$ cat src/rtl/dpram_fifo_ctrl_pkg.sv
// Shared sizing for the dpram-backed streaming FIFO controller.
// CAP is the total word capacity: the full RAM plus the two skid entries.
package dpram_fifo_ctrl_pkg;
   localparam int unsigned AWIDTH_DEF    = 12;
   localparam int unsigned DWIDTH_DEF    = 40;
   localparam int unsigned NUM_WORDS_DEF = 4096;
   localparam int unsigned CAP           = NUM_WORDS_DEF + 2;
endpackage

$ cat src/rtl/dpram_fifo_skid.sv
// Two-entry FIFO-ordered output buffer that holds words returned by RAM port B.
// The head entry drives the consumer directly.
module dpram_fifo_skid
   import dpram_fifo_ctrl_pkg::*;
#(
   parameter int unsigned DWIDTH = DWIDTH_DEF
) (
   input  logic              clk,
   input  logic              resetn,
   input  logic              i_clear,
   input  logic              i_load,
   input  logic [DWIDTH-1:0] i_load_data,
   input  logic              i_pop,
   output logic [DWIDTH-1:0] o_head_data,
   output logic [1:0]        o_skid_cnt
);

   logic [DWIDTH-1:0] r_d0;
   logic [DWIDTH-1:0] r_d1;
   logic [1:0]        r_cnt;

   // A load arriving with a pop lands behind whatever entry survives the pop
   always_ff @(posedge clk or negedge resetn) begin
      if (!resetn) begin
         r_d0  <= '0;
         r_d1  <= '0;
         r_cnt <= 2'd0;
      end else if (i_clear) begin
         r_d0  <= '0;
         r_d1  <= '0;
         r_cnt <= 2'd0;
      end else begin
         case ({i_load, i_pop})
            2'b10: begin
               if (r_cnt == 2'd0) r_d0 <= i_load_data;
               else               r_d1 <= i_load_data;
               r_cnt <= r_cnt + 2'd1;
            end
            2'b01: begin
               r_d0  <= r_d1;
               r_cnt <= r_cnt - 2'd1;
            end
            2'b11: begin
               if (r_cnt == 2'd2) begin
                  r_d0 <= r_d1;
                  r_d1 <= i_load_data;
               end else begin
                  r_d0 <= i_load_data;
               end
            end
            default: ;
         endcase
      end
   end

   assign o_head_data = r_d0;
   assign o_skid_cnt  = r_cnt;

endmodule

$ cat src/rtl/dpram_fifo_ctrl.sv
// First-word-fall-through FIFO controller around a 1-cycle-latency dual-port RAM.
// Port A writes, port B reads; returned words land in a 2-entry skid buffer.
module dpram_fifo_ctrl
   import dpram_fifo_ctrl_pkg::*;
#(
   parameter int unsigned AWIDTH    = AWIDTH_DEF,
   parameter int unsigned NUM_WORDS = NUM_WORDS_DEF,
   parameter int unsigned DWIDTH    = DWIDTH_DEF
) (
   input  logic              clk,
   input  logic              resetn,
   input  logic              flush,
   input  logic              in_valid,
   output logic              in_ready,
   input  logic [DWIDTH-1:0] in_data,
   output logic              out_valid,
   input  logic              out_ready,
   output logic [DWIDTH-1:0] out_data,
   output logic [AWIDTH:0]   count,
   output logic [AWIDTH-1:0] ram_address_a,
   output logic              ram_wren_a,
   output logic [DWIDTH-1:0] ram_data_a,
   output logic [AWIDTH-1:0] ram_address_b,
   output logic              ram_wren_b,
   output logic [DWIDTH-1:0] ram_data_b,
   input  logic [DWIDTH-1:0] ram_out_b
);

   localparam int unsigned PW = AWIDTH + 1;

   logic [PW-1:0]     r_wr_ptr;
   logic [PW-1:0]     r_rd_ptr;
   logic [PW-1:0]     r_count;
   logic              r_inflight;
   logic [AWIDTH-1:0] r_addr_b;

   logic [PW-1:0]     w_used;
   logic [1:0]        w_skid_cnt;
   logic [2:0]        w_occ;
   logic              w_push;
   logic              w_pop;
   logic              w_issue;

   assign w_used   = r_wr_ptr - r_rd_ptr;
   assign in_ready = resetn & ~flush & (w_used != PW'(NUM_WORDS));
   assign w_push   = in_valid & in_ready;
   assign w_pop    = out_valid & out_ready & ~flush;

   // Skid slots that will be taken after this edge; a same-cycle pop frees one
   assign w_occ   = 3'(w_skid_cnt) + 3'(r_inflight) - 3'(w_pop);
   assign w_issue = ~flush & (w_used != '0) & (w_occ < 3'd2);

   assign ram_address_a = r_wr_ptr[AWIDTH-1:0];
   assign ram_wren_a    = w_push;
   assign ram_data_a    = in_data;
   assign ram_address_b = w_issue ? r_rd_ptr[AWIDTH-1:0] : r_addr_b;
   assign ram_wren_b    = 1'b0;
   assign ram_data_b    = '0;

   always_ff @(posedge clk or negedge resetn) begin
      if (!resetn) begin
         r_wr_ptr   <= '0;
         r_rd_ptr   <= '0;
         r_count    <= '0;
         r_inflight <= 1'b0;
         r_addr_b   <= '0;
      end else if (flush) begin
         r_wr_ptr   <= '0;
         r_rd_ptr   <= '0;
         r_count    <= '0;
         r_inflight <= 1'b0;
         r_addr_b   <= '0;
      end else begin
         if (w_push) r_wr_ptr <= r_wr_ptr + PW'(1);
         if (w_issue) begin
            r_rd_ptr <= r_rd_ptr + PW'(1);
            r_addr_b <= r_rd_ptr[AWIDTH-1:0];
         end
         r_inflight <= w_issue;
         // Words only enter on push and leave on pop; internal moves keep the total
         case ({w_push, w_pop})
            2'b10:   r_count <= r_count + PW'(1);
            2'b01:   r_count <= r_count - PW'(1);
            default: ;
         endcase
      end
   end

   dpram_fifo_skid #(
      .DWIDTH(DWIDTH)
   ) u_skid (
      .clk        (clk),
      .resetn     (resetn),
      .i_clear    (flush),
      .i_load     (r_inflight),
      .i_load_data(ram_out_b),
      .i_pop      (w_pop),
      .o_head_data(out_data),
      .o_skid_cnt (w_skid_cnt)
   );

   assign out_valid = (w_skid_cnt != 2'd0);
   assign count     = r_count;

endmodule

$ cat config.mk
export PLATFORM = ihp-sg13g2
export DESIGN_NAME = dpram_fifo_ctrl
export DESIGN_NICKNAME = d
export VERILOG_FILES = /design/src/rtl/dpram_fifo_ctrl_pkg.sv /design/src/rtl/dpram_fifo_skid.sv /design/src/rtl/dpram_fifo_ctrl.sv
export SDC_FILE = /design/constraint.sdc
export NUM_CORES = 1
export LEC_CHECK = 0
export BUFFER_PORTS_ARGS = -buffer_cell sg13g2_buf_2
export CAP_MARGIN = 40
export CORE_ASPECT_RATIO = 0.9
export CORE_MARGIN = 25
export CORE_UTILIZATION = 53
export DETAILED_ROUTE_END_ITERATION = 8
export GPL_TIMING_DRIVEN = 0
export PLACE_DENSITY = 0.81
export SLEW_MARGIN = 20
export SYNTH_ARGS = -nofsm -noshare
export SYNTH_HDL_FRONTEND = slang
export SYNTH_SLANG_ARGS = --single-unit
$ cat constraint.sdc
create_clock -name clk -period 4.35 [get_ports clk]
set_input_delay 0.87 -clock clk [delete_from_list [all_inputs] [get_ports clk]]
set_output_delay 0.87 -clock clk [all_outputs]
set_load 0.02 [all_outputs]
### After elaboration in Yosys (flattened, before gate mapping)

Index checks and enable logic that the tools add are counted.
Widths: inputs -> output; s select.

* multiplexer cells: 19
* reductions and logical operators: 11
* shifts and indexed selects: 0
* magnitude comparators: 1
* add/sub/neg operators: 9
* bitwise gates (word level): 8
* multipliers: 0
* div/mod/pow operators: 0
* eq/ne operators: 10

Operator list (number)
* $mux 40: 6
* $pmux 40 s3: 1
* $pmux 40 s2: 1
* $mux 13: 5
* $add 13x1->13 const B: 3
* $pmux 13 s2: 1
* $mux 12: 2
* $ne 13x13->1 const B: 1
* $reduce_bool 13->1: 1
* $sub 13x1->13 const B: 1
* $sub 13x13->13: 1
* $reduce_bool 3->1: 3
* $eq 2x2->1 const B: 4
* $and 1x1->1: 7
* $ne 3x2->1 const B: 2
* $reduce_bool 2->1: 3
* $eq 2x1->1 const B: 2
* $pmux 2 s2: 1
* $reduce_bool 4->1: 1
* $add 2x1->3: 1
* $lt 3x2->1 const B: 1
* $ne 3x3->1 const B: 1
* $reduce_and 3->1: 1
* $sub 3x1->3: 1
* 7 further kinds: 7

* register bits: 134
* word-level logic and storage cells: 66
* latch bits: 0
* bits in writable memories: 0
* memories kept: 0
* ROM bits: 0
* input bits: 85
* output and inout port bits: 161

### Logic depth before layout (Yosys ltp)

Gate-level depths: netlist (run 1).

* depth after elaboration: 8
* depth in mapped cells: 14
* mapped depth without buffers: 10

### Hierarchy

A second synthesis (run 1) with hierarchy kept.

* cells, all modules: 902
* area total of the unflattened synthesis: 13693.1 um^2

By module, submodules not included
* dpram_fifo_ctrl: seq. area each 2547.4 um^2, area each 7264.4 um^2, cells each 532, instances 1
* dpram_fifo_skid: seq. area each 4017.1 um^2, area each 6428.8 um^2, cells each 370, instances 1

### Worst setup path before layout (run 1)

No wires, ideal clock.

* path type: register to output
* start: register r_rd_ptr[3]
* end: output port ram_address_b[10]
* data required time: 3.480 ns
* data arrival time: 1.714 ns
* setup slack: 1.766 ns
* cell stages (with the launch flop): 12
* cell sequence: dfrbpq_1 buf_16 xnor2_1 nand4_1 or3_1 a221oi_1 a221oi_1 o21ai_1 a21oi_2 nor3_2 buf_8 mux2_1

* longest elaborated chain between the ends: 5

Ends and longest elaborated chain
* from (decl): line dpram_fifo_ctrl.sv:32 `logic [PW-1:0] r_rd_ptr;`
* from (signal assigned): line dpram_fifo_ctrl.sv:76 `r_rd_ptr <= r_rd_ptr + PW'(1);`
* $sub 13x13->13: line dpram_fifo_ctrl.sv:44 `assign w_used = r_wr_ptr - r_rd_ptr;`
* $reduce_bool 13->1: line dpram_fifo_ctrl.sv:51 `assign w_issue = ~flush & (w_used != '0) & (w_occ < 3'd2);`
* $and 1x1->1 (2 in series): line dpram_fifo_ctrl.sv:51
* $mux 12
* to (decl): line dpram_fifo_ctrl.sv:23 `output logic [AWIDTH-1:0] ram_address_b,`

No other way between the ends.

### Worst setup path after layout (run 1)

* start: register r_rd_ptr[7]
* end: output port ram_address_b[10]

The elaborated chain is that of the path after synthesis.

==> summary.txt, run 1 <==
Clock network
  – Post-CTS resize count: 0
  – # H-tree levels: 5
  – Post-CTS Hold Fix Bufs: 0
  – Post-CTS Setup Bufs: 0
  – Skew-Pair Late Insertion Delay: ~0.37 ns
  – Maximum clock insertion buffer count: 3
  – Clock Sinks: 134
  – CTS buffer count: 49
  – Clock Pin Slew Worst Setup and Hold Paths: 0.02 ns
  – CTS tree: done
  – Root Buffer: buf_8

STA
  – Final setup viols: 0
  – Max frequency: 272 MHz
  – Worst-margin pin slew: 0.377 ns
  – Max-fanout violation count: 1
  – Final setup TNS: 0 ns
  – Final WS setup: 0.673 ns
  – Clk_skew: 0.00795 ns
  – Final Critical Period: 3.68 ns
  – Count of final hold-check violations: 0
  – Rel. slew slack: 0.850
  – Crit share post-route: 0.845
  – Fin. max-slew vios: 0
  – Hold WS: 0.281 ns
  – RSZ-0062 raised after global routing: false

Detailed routing
  – Antenna-violating nets left: 0
  – Vias: 8,248
  – Initial DRT Pass Iterations: 5
  – DR WL/cell: between 20 and 30 um
  – Final wirelength: 39,100 um
  – Drt drc: 0
  – DR WL Metal4: roughly 2000 um
  – Via density: 5.90
  – Metal2 WL: 20,900 um
  – DRT iter0 DRCs: roughly 540
  – WL Metal3: ~16,000 um

Cells and area
  – Layout cell share with drive strength beyond 1: 0.175
  – Finished Layout Cells: 1,397
  – Commonest non-fill, non-tap cell in the layout: buf_1
  – Most frequent cells in the layout: 238 x buf_1, 172 x buf_2, 155 x nand2_1
  – Finished Cell Area: 18,800 um^2
  – Ant diodes: 0
  – Synth-to-Final Area Change: 26.0%
  – Fillcell total: 1,284
  – Post-layout nets: 1,478

Critical path
  – Cell-by-cell trace of the critical path: buf_2, buf_1, nand2b_1, nand4_1, a221oi_1, a221oi_1, a221oi_1, or3_1, buf_1, a21oi_2, nor3_2, buf_8, buf_1, mux2_1, buf_2
  – Worst setup SP type: flip-flop
  – Worst Path Arrival: ~2.8 ns
  – Critical setup path kind: reg2out
  – CP max stage cell: nor3_2
  – Max FO, Critical Path: 8
  – FF-to-FF End: count[11]
  – Worst r2r src: r_rd_ptr[7]
  – CP required: 3.48 ns
  – R2R depth: 17
  – Worst reg-to-reg setup slack: 1.80 ns
  – Crit path largest cell delay: 0.23 ns
  – Nature of the critical path endpoint: primary output

Status
  – Failing checks: fanout limit
  – Status: finished with violations

Power and ir drop
  – Internal: 3.35 mW
  – Logic pwr share: 0.213
  – Clock Power Share: 0.350
  – Power Dens Cells: about 240 nW/um^2
  – P_sw: 1.08 mW
  – Peak supply drop: approximately 8.7 mV
  – Sw Share: 0.244
  – Reg power frac: 0.437
  – Lkg Pwr: 662 nW

GRT
  – Initial antenna violation count: 0
  – Vias in the first global route: between 8,000 and 9,000
  – Global route overflow: 0
  – Total GRT Usage: 0.108
  – Largest net degree at the start of global routing: 17
  – First-pass GRT wire length: around 59,000 um

Floorplanning
  – Die height: 209 um
  – Core footprint: 27,300 um^2
  – Initial Util: 0.548
  – Die ar.: around 48,000 um^2
  – Die Width: 227 um
  – Row cnt: 41
  – IO Pins: 246
  – N_taps: 0

Synthesis
  – Mapped Area: 15,000 um^2
  – Simple-Gate Fraction of Synth Area: 0.261
  – Area share of xor/xnor cells in the synthesized design: 0.0252
  – Complex-gate fraction of the synthesized area: 0.120
  – Flops & latches, synth: 134
  – Synth Instances: 1,059
  – Mux contribution to synthesized area: 0.0279
  – Largest family of logic cells by synthesized area: simple AND/OR/NAND/NOR gates
  – Post-synthesis sequential area ratio: 0.439
  – Mean post-synth cell area: 14.1 um^2
  – Count of cell types in the netlist: 35
  – Synth Flop Type: dfrbpq_1
  – Yosys Warn Count: 1

Place
  – Pre-CTS setup slack: 1.07 ns
  – Final GP Congestion: ~0.57
  – # port buffers: 162
  – Cells after DPL: 1,340
  – DPL Wire Length: 30,800 um
  – Placement Cell Area: 17,300 um^2

Worst hold path
  – Hold WC Path Type: reg2reg
  – Hold Path Depth: 2
  – Hold endpoint: u_skid.o_head_data[12]
  – Min-delay src: u_skid.o_head_data[12]

Flow run
  – Max-Cap Viols: 0
-- through the flow --
| step | utilization | power (mW) |
|---|---|---|
| final | 0.690 | 4.43 |
| after global routing | 0.690 | 4.60 |
| after CTS | 0.689 | 4.42 |
| after detailed placement | 0.633 | 2.87 |
| after global placement | 0.612 | 2.82 |
| after floorplan | - | 2.55 |
-- cell usage after synthesis (6+ instances only) --
cell type,number,share of area
a21o_1,9,0.0076
a21oi_1,93,0.056
a221oi_1,7,0.0068
a22oi_1,12,0.0087
and2_1,17,0.010
and3_1,9,0.0076
buf_1,157,0.076
buf_2,10,0.0061
buf_4,9,0.0087
buf_8,7,0.011
dfrbpq_1,134,0.44
inv_1,58,0.021
mux2_1,23,0.028
nand2_1,155,0.075
nand2b_1,24,0.015
nand3_1,39,0.024
nand4_1,23,0.017
nor2_1,52,0.025
nor2b_1,23,0.014
nor3_1,61,0.037
nor4_1,12,0.0087
o21ai_1,65,0.039
or2_1,6,0.0036
or3_1,10,0.0085
xnor2_1,20,0.019
xor2_1,6,0.0058
-- final cells by class --
type / instances / area, um^2 / share of cell area
clock inverters: 6 / 32.7 / 0.00173
tie cells: 41 / 298 / 0.0158
repair buffers: 243 / 2060 / 0.109
clock buffers: 49 / 1500 / 0.0798
flip-flops and latches: 134 / 6560 / 0.348
inverters: 58 / 316 / 0.0168
multi-input cells: 682 / 6490 / 0.345
plain buffers: 184 / 1570 / 0.0834
-- worst max-delay path by stage --
stage	end	startpoint	slack [ns]	cells after the start
floorplan	ram_address_b[10]	r_rd_ptr[3]	1.77	11
detailed placement	ram_wren_a	resetn	1.07	9
CTS	ram_address_b[10]	r_rd_ptr[7]	0.65	15
finish	ram_address_b[10]	r_rd_ptr[7]	0.67	15
global route	ram_address_b[10]	r_rd_ptr[7]	0.39	15
global placement	ram_wren_a	resetn	0.52	5
-- state kept, by name, indices dropped and copies added, names as in the netlist --
register            cells
u_skid.o_head_data     40
u_skid.o_skid_cnt       2
r_inflight              1
r_rd_ptr               13
r_wr_ptr               13
u_skid.r_d1            40
r_addr_b               12
count                  13
-- power by group through the flow --
stage / Combinational, mW / Sequential [mW] / Clock, mW
after CTS: 0.934 / 1.93 / 1.56
after global placement: 0.878 / 1.94 / 0
after detailed placement: 0.923 / 1.94 / 0
after floorplan: 0.560 / 1.99 / 0
after global routing: 1.03 / 1.94 / 1.62
final: 0.942 / 1.93 / 1.55
-- layer usage --
metal	track usage	part of all wire	up-vias
Metal5	0	0	-
Metal4	0.00436	0.050	0
Metal3	0.160	0.41	312
Metal2	0.279	0.54	3737
Metal1	-	-	4199
-- worst max-delay path: cells and delay by family, from the launching register on --
kind	cells	cell delay, ns
and+or+nand+nor	4	0.68
AOI/OAI and AO/OA	4	0.51
buffers and inverters	6	0.86
muxes	1	0.22
DFF	1	0.17
-- cell families (layout without fill, tap and decap cells) --
logic type,Yosys count,after routing
xor+xnor,26,26
mux,23,23
compound gates,187,187
simple gates,446,446
other cells,1,41
flops,134,134
buf+inv,242,540
Power figures use the tool's default switching activity.
==> run 2, diff against run 1 <==
--- a/config.mk
+++ b/config.mk
@@ -5,14 +5,15 @@
 export SDC_FILE = /design/constraint.sdc
 export NUM_CORES = 1
 export LEC_CHECK = 0
+export ABC_AREA = 1
 export BUFFER_PORTS_ARGS = -buffer_cell sg13g2_buf_2
 export CAP_MARGIN = 40
 export CORE_ASPECT_RATIO = 0.9
 export CORE_MARGIN = 25
-export CORE_UTILIZATION = 53
+export CORE_UTILIZATION = 48
 export DETAILED_ROUTE_END_ITERATION = 8
 export GPL_TIMING_DRIVEN = 0
-export PLACE_DENSITY = 0.81
+export PLACE_DENSITY = 0.78
 export SLEW_MARGIN = 20
 export SYNTH_ARGS = -nofsm -noshare
 export SYNTH_HDL_FRONTEND = slang
==> constraint.sdc (replaced) <==
create_clock -name clk -period 3.08 [get_ports clk]
set_input_delay 0.616 -clock clk [delete_from_list [all_inputs] [get_ports clk]]
set_output_delay 0.616 -clock clk [all_outputs]
set_load 0.02 [all_outputs]
==> run 2 against run 1 <==
Effect of this change:
- the run still ends with fanout limit unresolved
- final cell count decreased by 5.9%
- cell area down 7.0%
- critical endpoint is now ram_address_b[6]
- highest routed layer unchanged
- sequential power increased by 59%
- flip-flop and latch count unchanged
==> summary.txt, run 2 <==
Cells and area
  – Fillcell total: approximately 1,400
  – Most frequent cells in the layout: 199 x buf_1, 168 x buf_2, 140 x nor2_1
  – Post-layout nets: 1,395
  – Layout cell share with drive strength beyond 1: 0.221
  – Ant diodes: 0
  – Synth-to-Final Area Change: 29.1%
  – Finished Layout Cells: 1,314
  – Commonest non-fill, non-tap cell in the layout: buf_1
  – Area taken by multi-input logic gates: 5320 um^2
  – Register area: 6570 um^2

Detailed routing
  – WL Metal3: 15,000 um
  – Antenna-violating nets left: 0
  – Initial DRT Pass Iterations: 4
  – Final wirelength: 35,200 um
  – Drt drc: 0
  – Via density: 5.54
  – DRT iter0 DRCs: between 400 and 500
  – DR WL/cell: between 20 and 30 um
  – Metal2 WL: approximately 19,000 um
  – Vias: 7,279
  – DR WL Metal4: 1220 um

Floorplanning
  – Row cnt: 41
  – Initial Util: 0.495
  – Core footprint: approximately 27,000 um^2
  – Die Width: between 200 and 250 um
  – IO Pins: ~250
  – Die height: 209 um
  – N_taps: 0
  – Die ar.: approximately 48,000 um^2

GRT
  – Total GRT Usage: 0.0957
  – Largest net degree at the start of global routing: 17
  – Vias in the first global route: 7,405
  – First-pass GRT wire length: 52,300 um
  – Initial antenna violation count: 0
  – Global route overflow: 0

Worst hold path
  – Hold endpoint: u_skid.o_head_data[31]
  – Hold WC Path Type: reg2reg
  – Hold Path Depth: 2
  – Min-delay src: u_skid.o_head_data[31]

STA
  – Max frequency: about 340 MHz
  – Fin. max-slew vios: 0
  – Worst-margin pin slew: 0.276 ns
  – Final setup viols: 0
  – Rel. slew slack: 0.890
  – Clk_skew: 0.0185 ns
  – Final Critical Period: 2.92 ns
  – Crit share post-route: 0.949
  – Count of final hold-check violations: 0
  – RSZ-0062 raised after global routing: true
  – Max-fanout violation count: 1
  – Hold WS: 0.289 ns

Synthesis
  – Dominant cell type by area after synthesis: dfrbpq_1
  – Post-synth top cells: 140 x nor2_1, 135 x buf_1, 134 x dfrbpq_1
  – Post-synth top area share: 0.484
  – Mapped Area: 13,600 um^2
  – Synth top area cells: dfrbpq_1 48%, o21ai_1 8.6%, nor2_1 7.5%
  – Mean post-synth cell area: 13.8 um^2
  – Most common cell in the netlist: nor2_1
  – Count of cell types in the netlist: 29
  – Flops & latches, synth: 134
  – Yosys Warn Count: 1
  – Post-synthesis sequential area ratio: 0.484
  – Synth Instances: roughly 980
  – Synth Flop Type: dfrbpq_1

Status
  – Failing checks: fanout limit
  – Status: finished with violations

Clock network
  – CTS buffer count: 49
  – Skew-Pair Late Insertion Delay: between 0.3 and 0.4 ns
  – Root Buffer: buf_8
  – Clock Pin Slew Worst Setup and Hold Paths: 0.02 ns
  – CTS tree: done
  – Clock Sinks: 134
  – Maximum clock insertion buffer count: 3
  – Post-CTS Hold Fix Bufs: 0
  – # H-tree levels: 5

Place
  – Final GP Congestion: between 0.5 and 0.6
  – Cells after DPL: 1,255
  – # port buffers: 163
  – DPL Wire Length: 28,000 um

Critical path
  – CP required: 2.46 ns
  – Worst Path Arrival: between 2 and 2.5 ns
  – Worst reg-to-reg setup slack: about 0.35 ns
  – Max FO, Critical Path: 8
  – Nature of the critical path endpoint: primary output
  – Worst setup SP type: flip-flop
  – Worst r2r src: r_wr_ptr[3]
  – FF-to-FF End: count[12]
  – Critical setup path kind: reg2out
  – R2R depth: 36

Power and ir drop
  – Peak supply drop: between 4 and 5 mV
  – Lkg Pwr: 731 nW
  – Power Dens Cells: roughly 400 nW/um^2

Flow run
  – Max-Cap Viols: 0
run 2: metal layers:
metal	share of wire	GRT usage	vias up
Metal3	0.43	0.149	189
Metal5	0	0	-
Metal2	0.54	0.240	3271
Metal4	0.035	0.00308	0
Metal1	-	-	3819
run 2: repair_timing:
action	in CTS	in global routing
setup endpoints to repair	10	19
setup buffers	0	5
resized for setup	9	14
run 2: worst max-delay path by stage:
stage / start / endpoint / slack [ns]
finish: r_wr_ptr[3] / ram_address_b[6] / 0.16
CTS: r_wr_ptr[3] / ram_address_b[7] / 0.04
floorplan: r_wr_ptr[3] / count[12] / 0.63
global placement: resetn / r_wr_ptr[12] / -0.76
detailed placement: out_ready / ram_address_b[7] / -0.03
global route: r_wr_ptr[3] / ram_address_b[9] / -0.05
run 2: per-stage QoR:
stage | worst slack, ns | area, um^2 | power, mW | setup TNS (ns) | utilization
final | 0.157 | 17500 | 6.88 | 0 | 0.640
after global placement | -0.756 | 15300 | 4.55 | -10.75 | 0.560
after floorplan | 0.626 | 13900 | 4.01 | 0 | -
after global routing | -0.0459 | 17500 | 7.19 | -0.120 | 0.640
after detailed placement | -0.0251 | 15800 | 4.64 | -0.114 | 0.578
after CTS | 0.0446 | 17400 | 6.86 | 0 | 0.636
run 2: logic make-up after synthesis:
kind of cell           count (synthesis)  share of synthesized area
AO/OA/AOI/OAI                        205                      0.139
flip-flops                           134                      0.484
XOR/XNOR                              14                     0.0150
buffers and inverters                243                      0.126
other                                  1                   0.000535
AND/OR/NAND/NOR                      386                      0.236
run 2: worst max-delay path, cell delays in order (launching register included):
cell      delay [ns]
dfrbpq_2        0.21
nand2b_2        0.11
nand2_2         0.07
nor2_2          0.08
nand2_2         0.06
nand2_2         0.04
nand2_2         0.05
nand2_2         0.03
nand2_2         0.04
nand2_2         0.03
nand3_1         0.09
nand2_1         0.06
nand2_2         0.05
nand2_1         0.05
nand2_2         0.05
xnor2_1         0.11
nand2b_1        0.11
nand2_2         0.11
buf_8           0.12
buf_2           0.10
buf_8           0.10
a21oi_1         0.10
inv_1           0.05
buf_2           0.10
run 2: power by group:
group / total, mW / internal, mW / switching, mW
clock network: 2.19 / 1.54 / 0.646
registers: 3.07 / 2.91 / 0.157
logic: 1.62 / 0.595 / 1.03
run 2: final cells by class:
cell class,count,share of cell area
Sequential cell,134,0.375
Multi-Input combinational cell,605,0.304
Timing Repair Buffer,237,0.118
Clock buffer,49,0.0859
Buffer,140,0.0641
Inverter,102,0.0338
Tie cell,41,0.0170
Clock inverter,6,0.00187
==> run 3, diff against run 2 <==
--- a/config.mk
+++ b/config.mk
@@ -10,10 +10,10 @@
 export CAP_MARGIN = 40
 export CORE_ASPECT_RATIO = 0.9
 export CORE_MARGIN = 25
-export CORE_UTILIZATION = 48
+export CORE_UTILIZATION = 34
 export DETAILED_ROUTE_END_ITERATION = 8
 export GPL_TIMING_DRIVEN = 0
-export PLACE_DENSITY = 0.78
+export PLACE_DENSITY = 0.58
 export SLEW_MARGIN = 20
 export SYNTH_ARGS = -nofsm -noshare
 export SYNTH_HDL_FRONTEND = slang
==> run 3 against run 2 <==
Effect of this change:
- the run still ends with fanout limit unresolved
- power grew 0.68%
- count of clock-buffer cells in the layout is the same
- cell area grew 0.79%
- non-clock buffer count grew 7
- worst setup slack gained 0.028 ns
- critical path type unchanged
- combinational power is essentially flat
- clock power is essentially flat
- die area grew 31%
- critical endpoint is now ram_address_b[9]
==> summary.txt, run 3 (same netlist as run 2, synthesis figures left out) <==
Status
  – Status: finished with violations
  – Failing checks: fanout limit

STA
  – Max frequency: around 350 MHz
  – Count of final hold-check violations: 0
  – Final setup TNS: 0 ns
  – RSZ-0062 raised after global routing: true
  – Worst-margin pin slew: between 0.2 and 0.3 ns
  – Max-fanout violation count: 1
  – Clk_skew: 0.00986 ns
  – Final Critical Period: 2.89 ns
  – Fin. max-slew vios: 0
  – Rel. slew slack: 0.893
  – Crit share post-route: 0.940
  – Final setup viols: 0
  – Final WS setup: 0.185 ns

Clock network
  – Root Buffer: buf_8
  – CTS buffer count: 49
  – Skew-Pair Late Insertion Delay: 0.37 ns
  – Clock Pin Slew Worst Setup and Hold Paths: 0.02 ns
  – Clock Sinks: 134
  – # H-tree levels: 5
  – CTS tree: done
  – Maximum clock insertion buffer count: 3

Power and ir drop
  – Logic pwr share: 0.237
  – Lkg Pwr: 1410 nW
  – Sw Share: 0.268
  – Clock Power Share: 0.320
  – Total chip power: slightly below 7 mW
  – Peak supply drop: 8.52 mV
  – P_sw: around 1.9 mW
  – Reg power frac: 0.443
  – Power Dens Cells: 393 nW/um^2
  – Internal: 5.07 mW

Floorplanning
  – N_taps: 0
  – Die height: about 240 um
  – IO Pins: 246
  – Die ar.: 62,400 um^2
  – Initial Util: 0.349
  – Die Width: 261 um
  – Core footprint: 38,900 um^2
  – Row cnt: 49

Cells and area
  – Finished Cell Area: approximately 18,000 um^2
  – Area taken by multi-input logic gates: 5360 um^2
  – Finished Layout Cells: 1,321
  – Commonest non-fill, non-tap cell in the layout: buf_1
  – Synth-to-Final Area Change: 30.1%
  – Ant diodes: 0
  – Register area: 6580 um^2
  – Layout cell share with drive strength beyond 1: 0.232
  – Most frequent cells in the layout: 205 x buf_1, 166 x buf_2, 140 x nor2_1
  – Fillcell total: 2,456
  – Post-layout nets: between 1,000 and 1,500

Critical path
  – Worst setup SP type: flip-flop
  – CP required: 2.46 ns
  – FF-to-FF End: count[12]
  – CP Launch Point: r_wr_ptr[3]
  – Nature of the critical path endpoint: primary output
  – Max FO, Critical Path: 8
  – Worst reg-to-reg setup slack: 0.26 ns
  – Worst r2r src: r_wr_ptr[3]
  – Worst Setup EP: ram_address_b[9]
  – Critical setup path kind: reg2out
  – Worst Path Arrival: 2.28 ns
  – R2R depth: 33

Detailed routing
  – Final wirelength: ~36,000 um
  – WL Metal3: 16,300 um
  – Drt drc: 0
  – Top sig layer: Metal4
  – Metal2 WL: 19,500 um
  – DR WL Metal4: about 500 um
  – Antenna-violating nets left: 0
  – DRT iter0 DRCs: 346
  – Via density: 5.42
  – Vias: 7,154
  – Initial DRT Pass Iterations: 4
  – DR WL/cell: 27.5 um

GRT
  – Total GRT Usage: 0.0757
  – First-pass GRT wire length: approximately 54,000 um
  – Initial antenna violation count: 0
  – Global route overflow: 0
  – Largest net degree at the start of global routing: 17
  – Vias in the first global route: 7,574

Place
  – Placement Cell Area: 15,800 um^2
  – DPL Wire Length: 28,800 um
  – Final GP Congestion: 0.540
  – Pre-CTS setup slack: -0.0424 ns
  – # port buffers: 163
  – Cells after DPL: 1,254

Worst hold path
  – Hold WC Path Type: reg2reg

Flow run
  – Max-Cap Viols: 0
-- run 3: stage by stage --
stage / util / hold slack [ns]
global route: 0.454 / 0.310
finish: 0.454 / 0.287
global placement: 0.395 / 0.279
floorplan: - / 0.272
CTS: 0.448 / 0.292
detailed placement: 0.407 / 0.283
-- run 3: worst min path at each step --
stage                           startpoint                endpoint  depth (start not counted)  slack (ns)
floorplan                     r_rd_ptr[12]            r_rd_ptr[12]                          1        0.27
global placement    u_skid.o_head_data[14]  u_skid.o_head_data[14]                          2        0.28
detailed placement   u_skid.o_head_data[5]   u_skid.o_head_data[5]                          2        0.28
CTS                 u_skid.o_head_data[13]  u_skid.o_head_data[13]                          2        0.29
global route        u_skid.o_head_data[14]  u_skid.o_head_data[14]                          2        0.31
finish              u_skid.o_head_data[38]  u_skid.o_head_data[38]                          2        0.29
-- run 3: layout make-up --
type	count	area share
inverters	102	0.0338
plain buffers	141	0.0650
repair buffers	243	0.121
clock buffers	49	0.0852
clock inverters	6	0.00185
tie cells	41	0.0169
flip-flops and latches	134	0.373
multi-input cells	605	0.303
-- run 3: per-layer routing --
| layer | global-route usage | vias to the layer above |
|---|---|---|
| Metal2 | 0.184 | 3234 |
| Metal4 | 0.000412 | 0 |
| Metal1 | - | 3821 |
| Metal5 | 0 | - |
| Metal3 | 0.124 | 99 |
-- run 3: repair_timing --
action	CTS	global route
cloned	0	0
endpoints found under the setup margin	12	23
pin swaps	0	4
resized for setup	10	35
hold buffers	0	0
setup buffers	0	12
-- run 3: worst max-delay path, cell delays in order (launching register included) --
cell and delay (ns):
dfrbpq_2 0.20, nand2b_2 0.10, nand2_2 0.06, nor2_2 0.08
nand2_2 0.06, nand2_2 0.04, nand2_2 0.05, nand2_2 0.03
nand2_2 0.05, nand2_2 0.04, nand3_1 0.10, nand2_1 0.07
nand2_2 0.05, nand2_1 0.05, nand2_2 0.05, xnor2_1 0.11
nand2b_1 0.12, nand2_2 0.10, buf_8 0.11, buf_8 0.08
buf_8 0.08, buf_8 0.09, a21oi_2 0.08, inv_1 0.04
buf_2 0.10
-- run 3: power by group through the flow --
| stage | registers, mW | logic (mW) | clock network, mW |
|---|---|---|---|
| after floorplan | 3.21 | 0.804 | 0 |
| after global placement | 3.09 | 1.50 | 0 |
| after detailed placement | 3.09 | 1.58 | 0 |
| after CTS | 3.07 | 1.61 | 2.24 |
| after global routing | 3.10 | 1.83 | 2.33 |
| final | 3.07 | 1.65 | 2.21 |
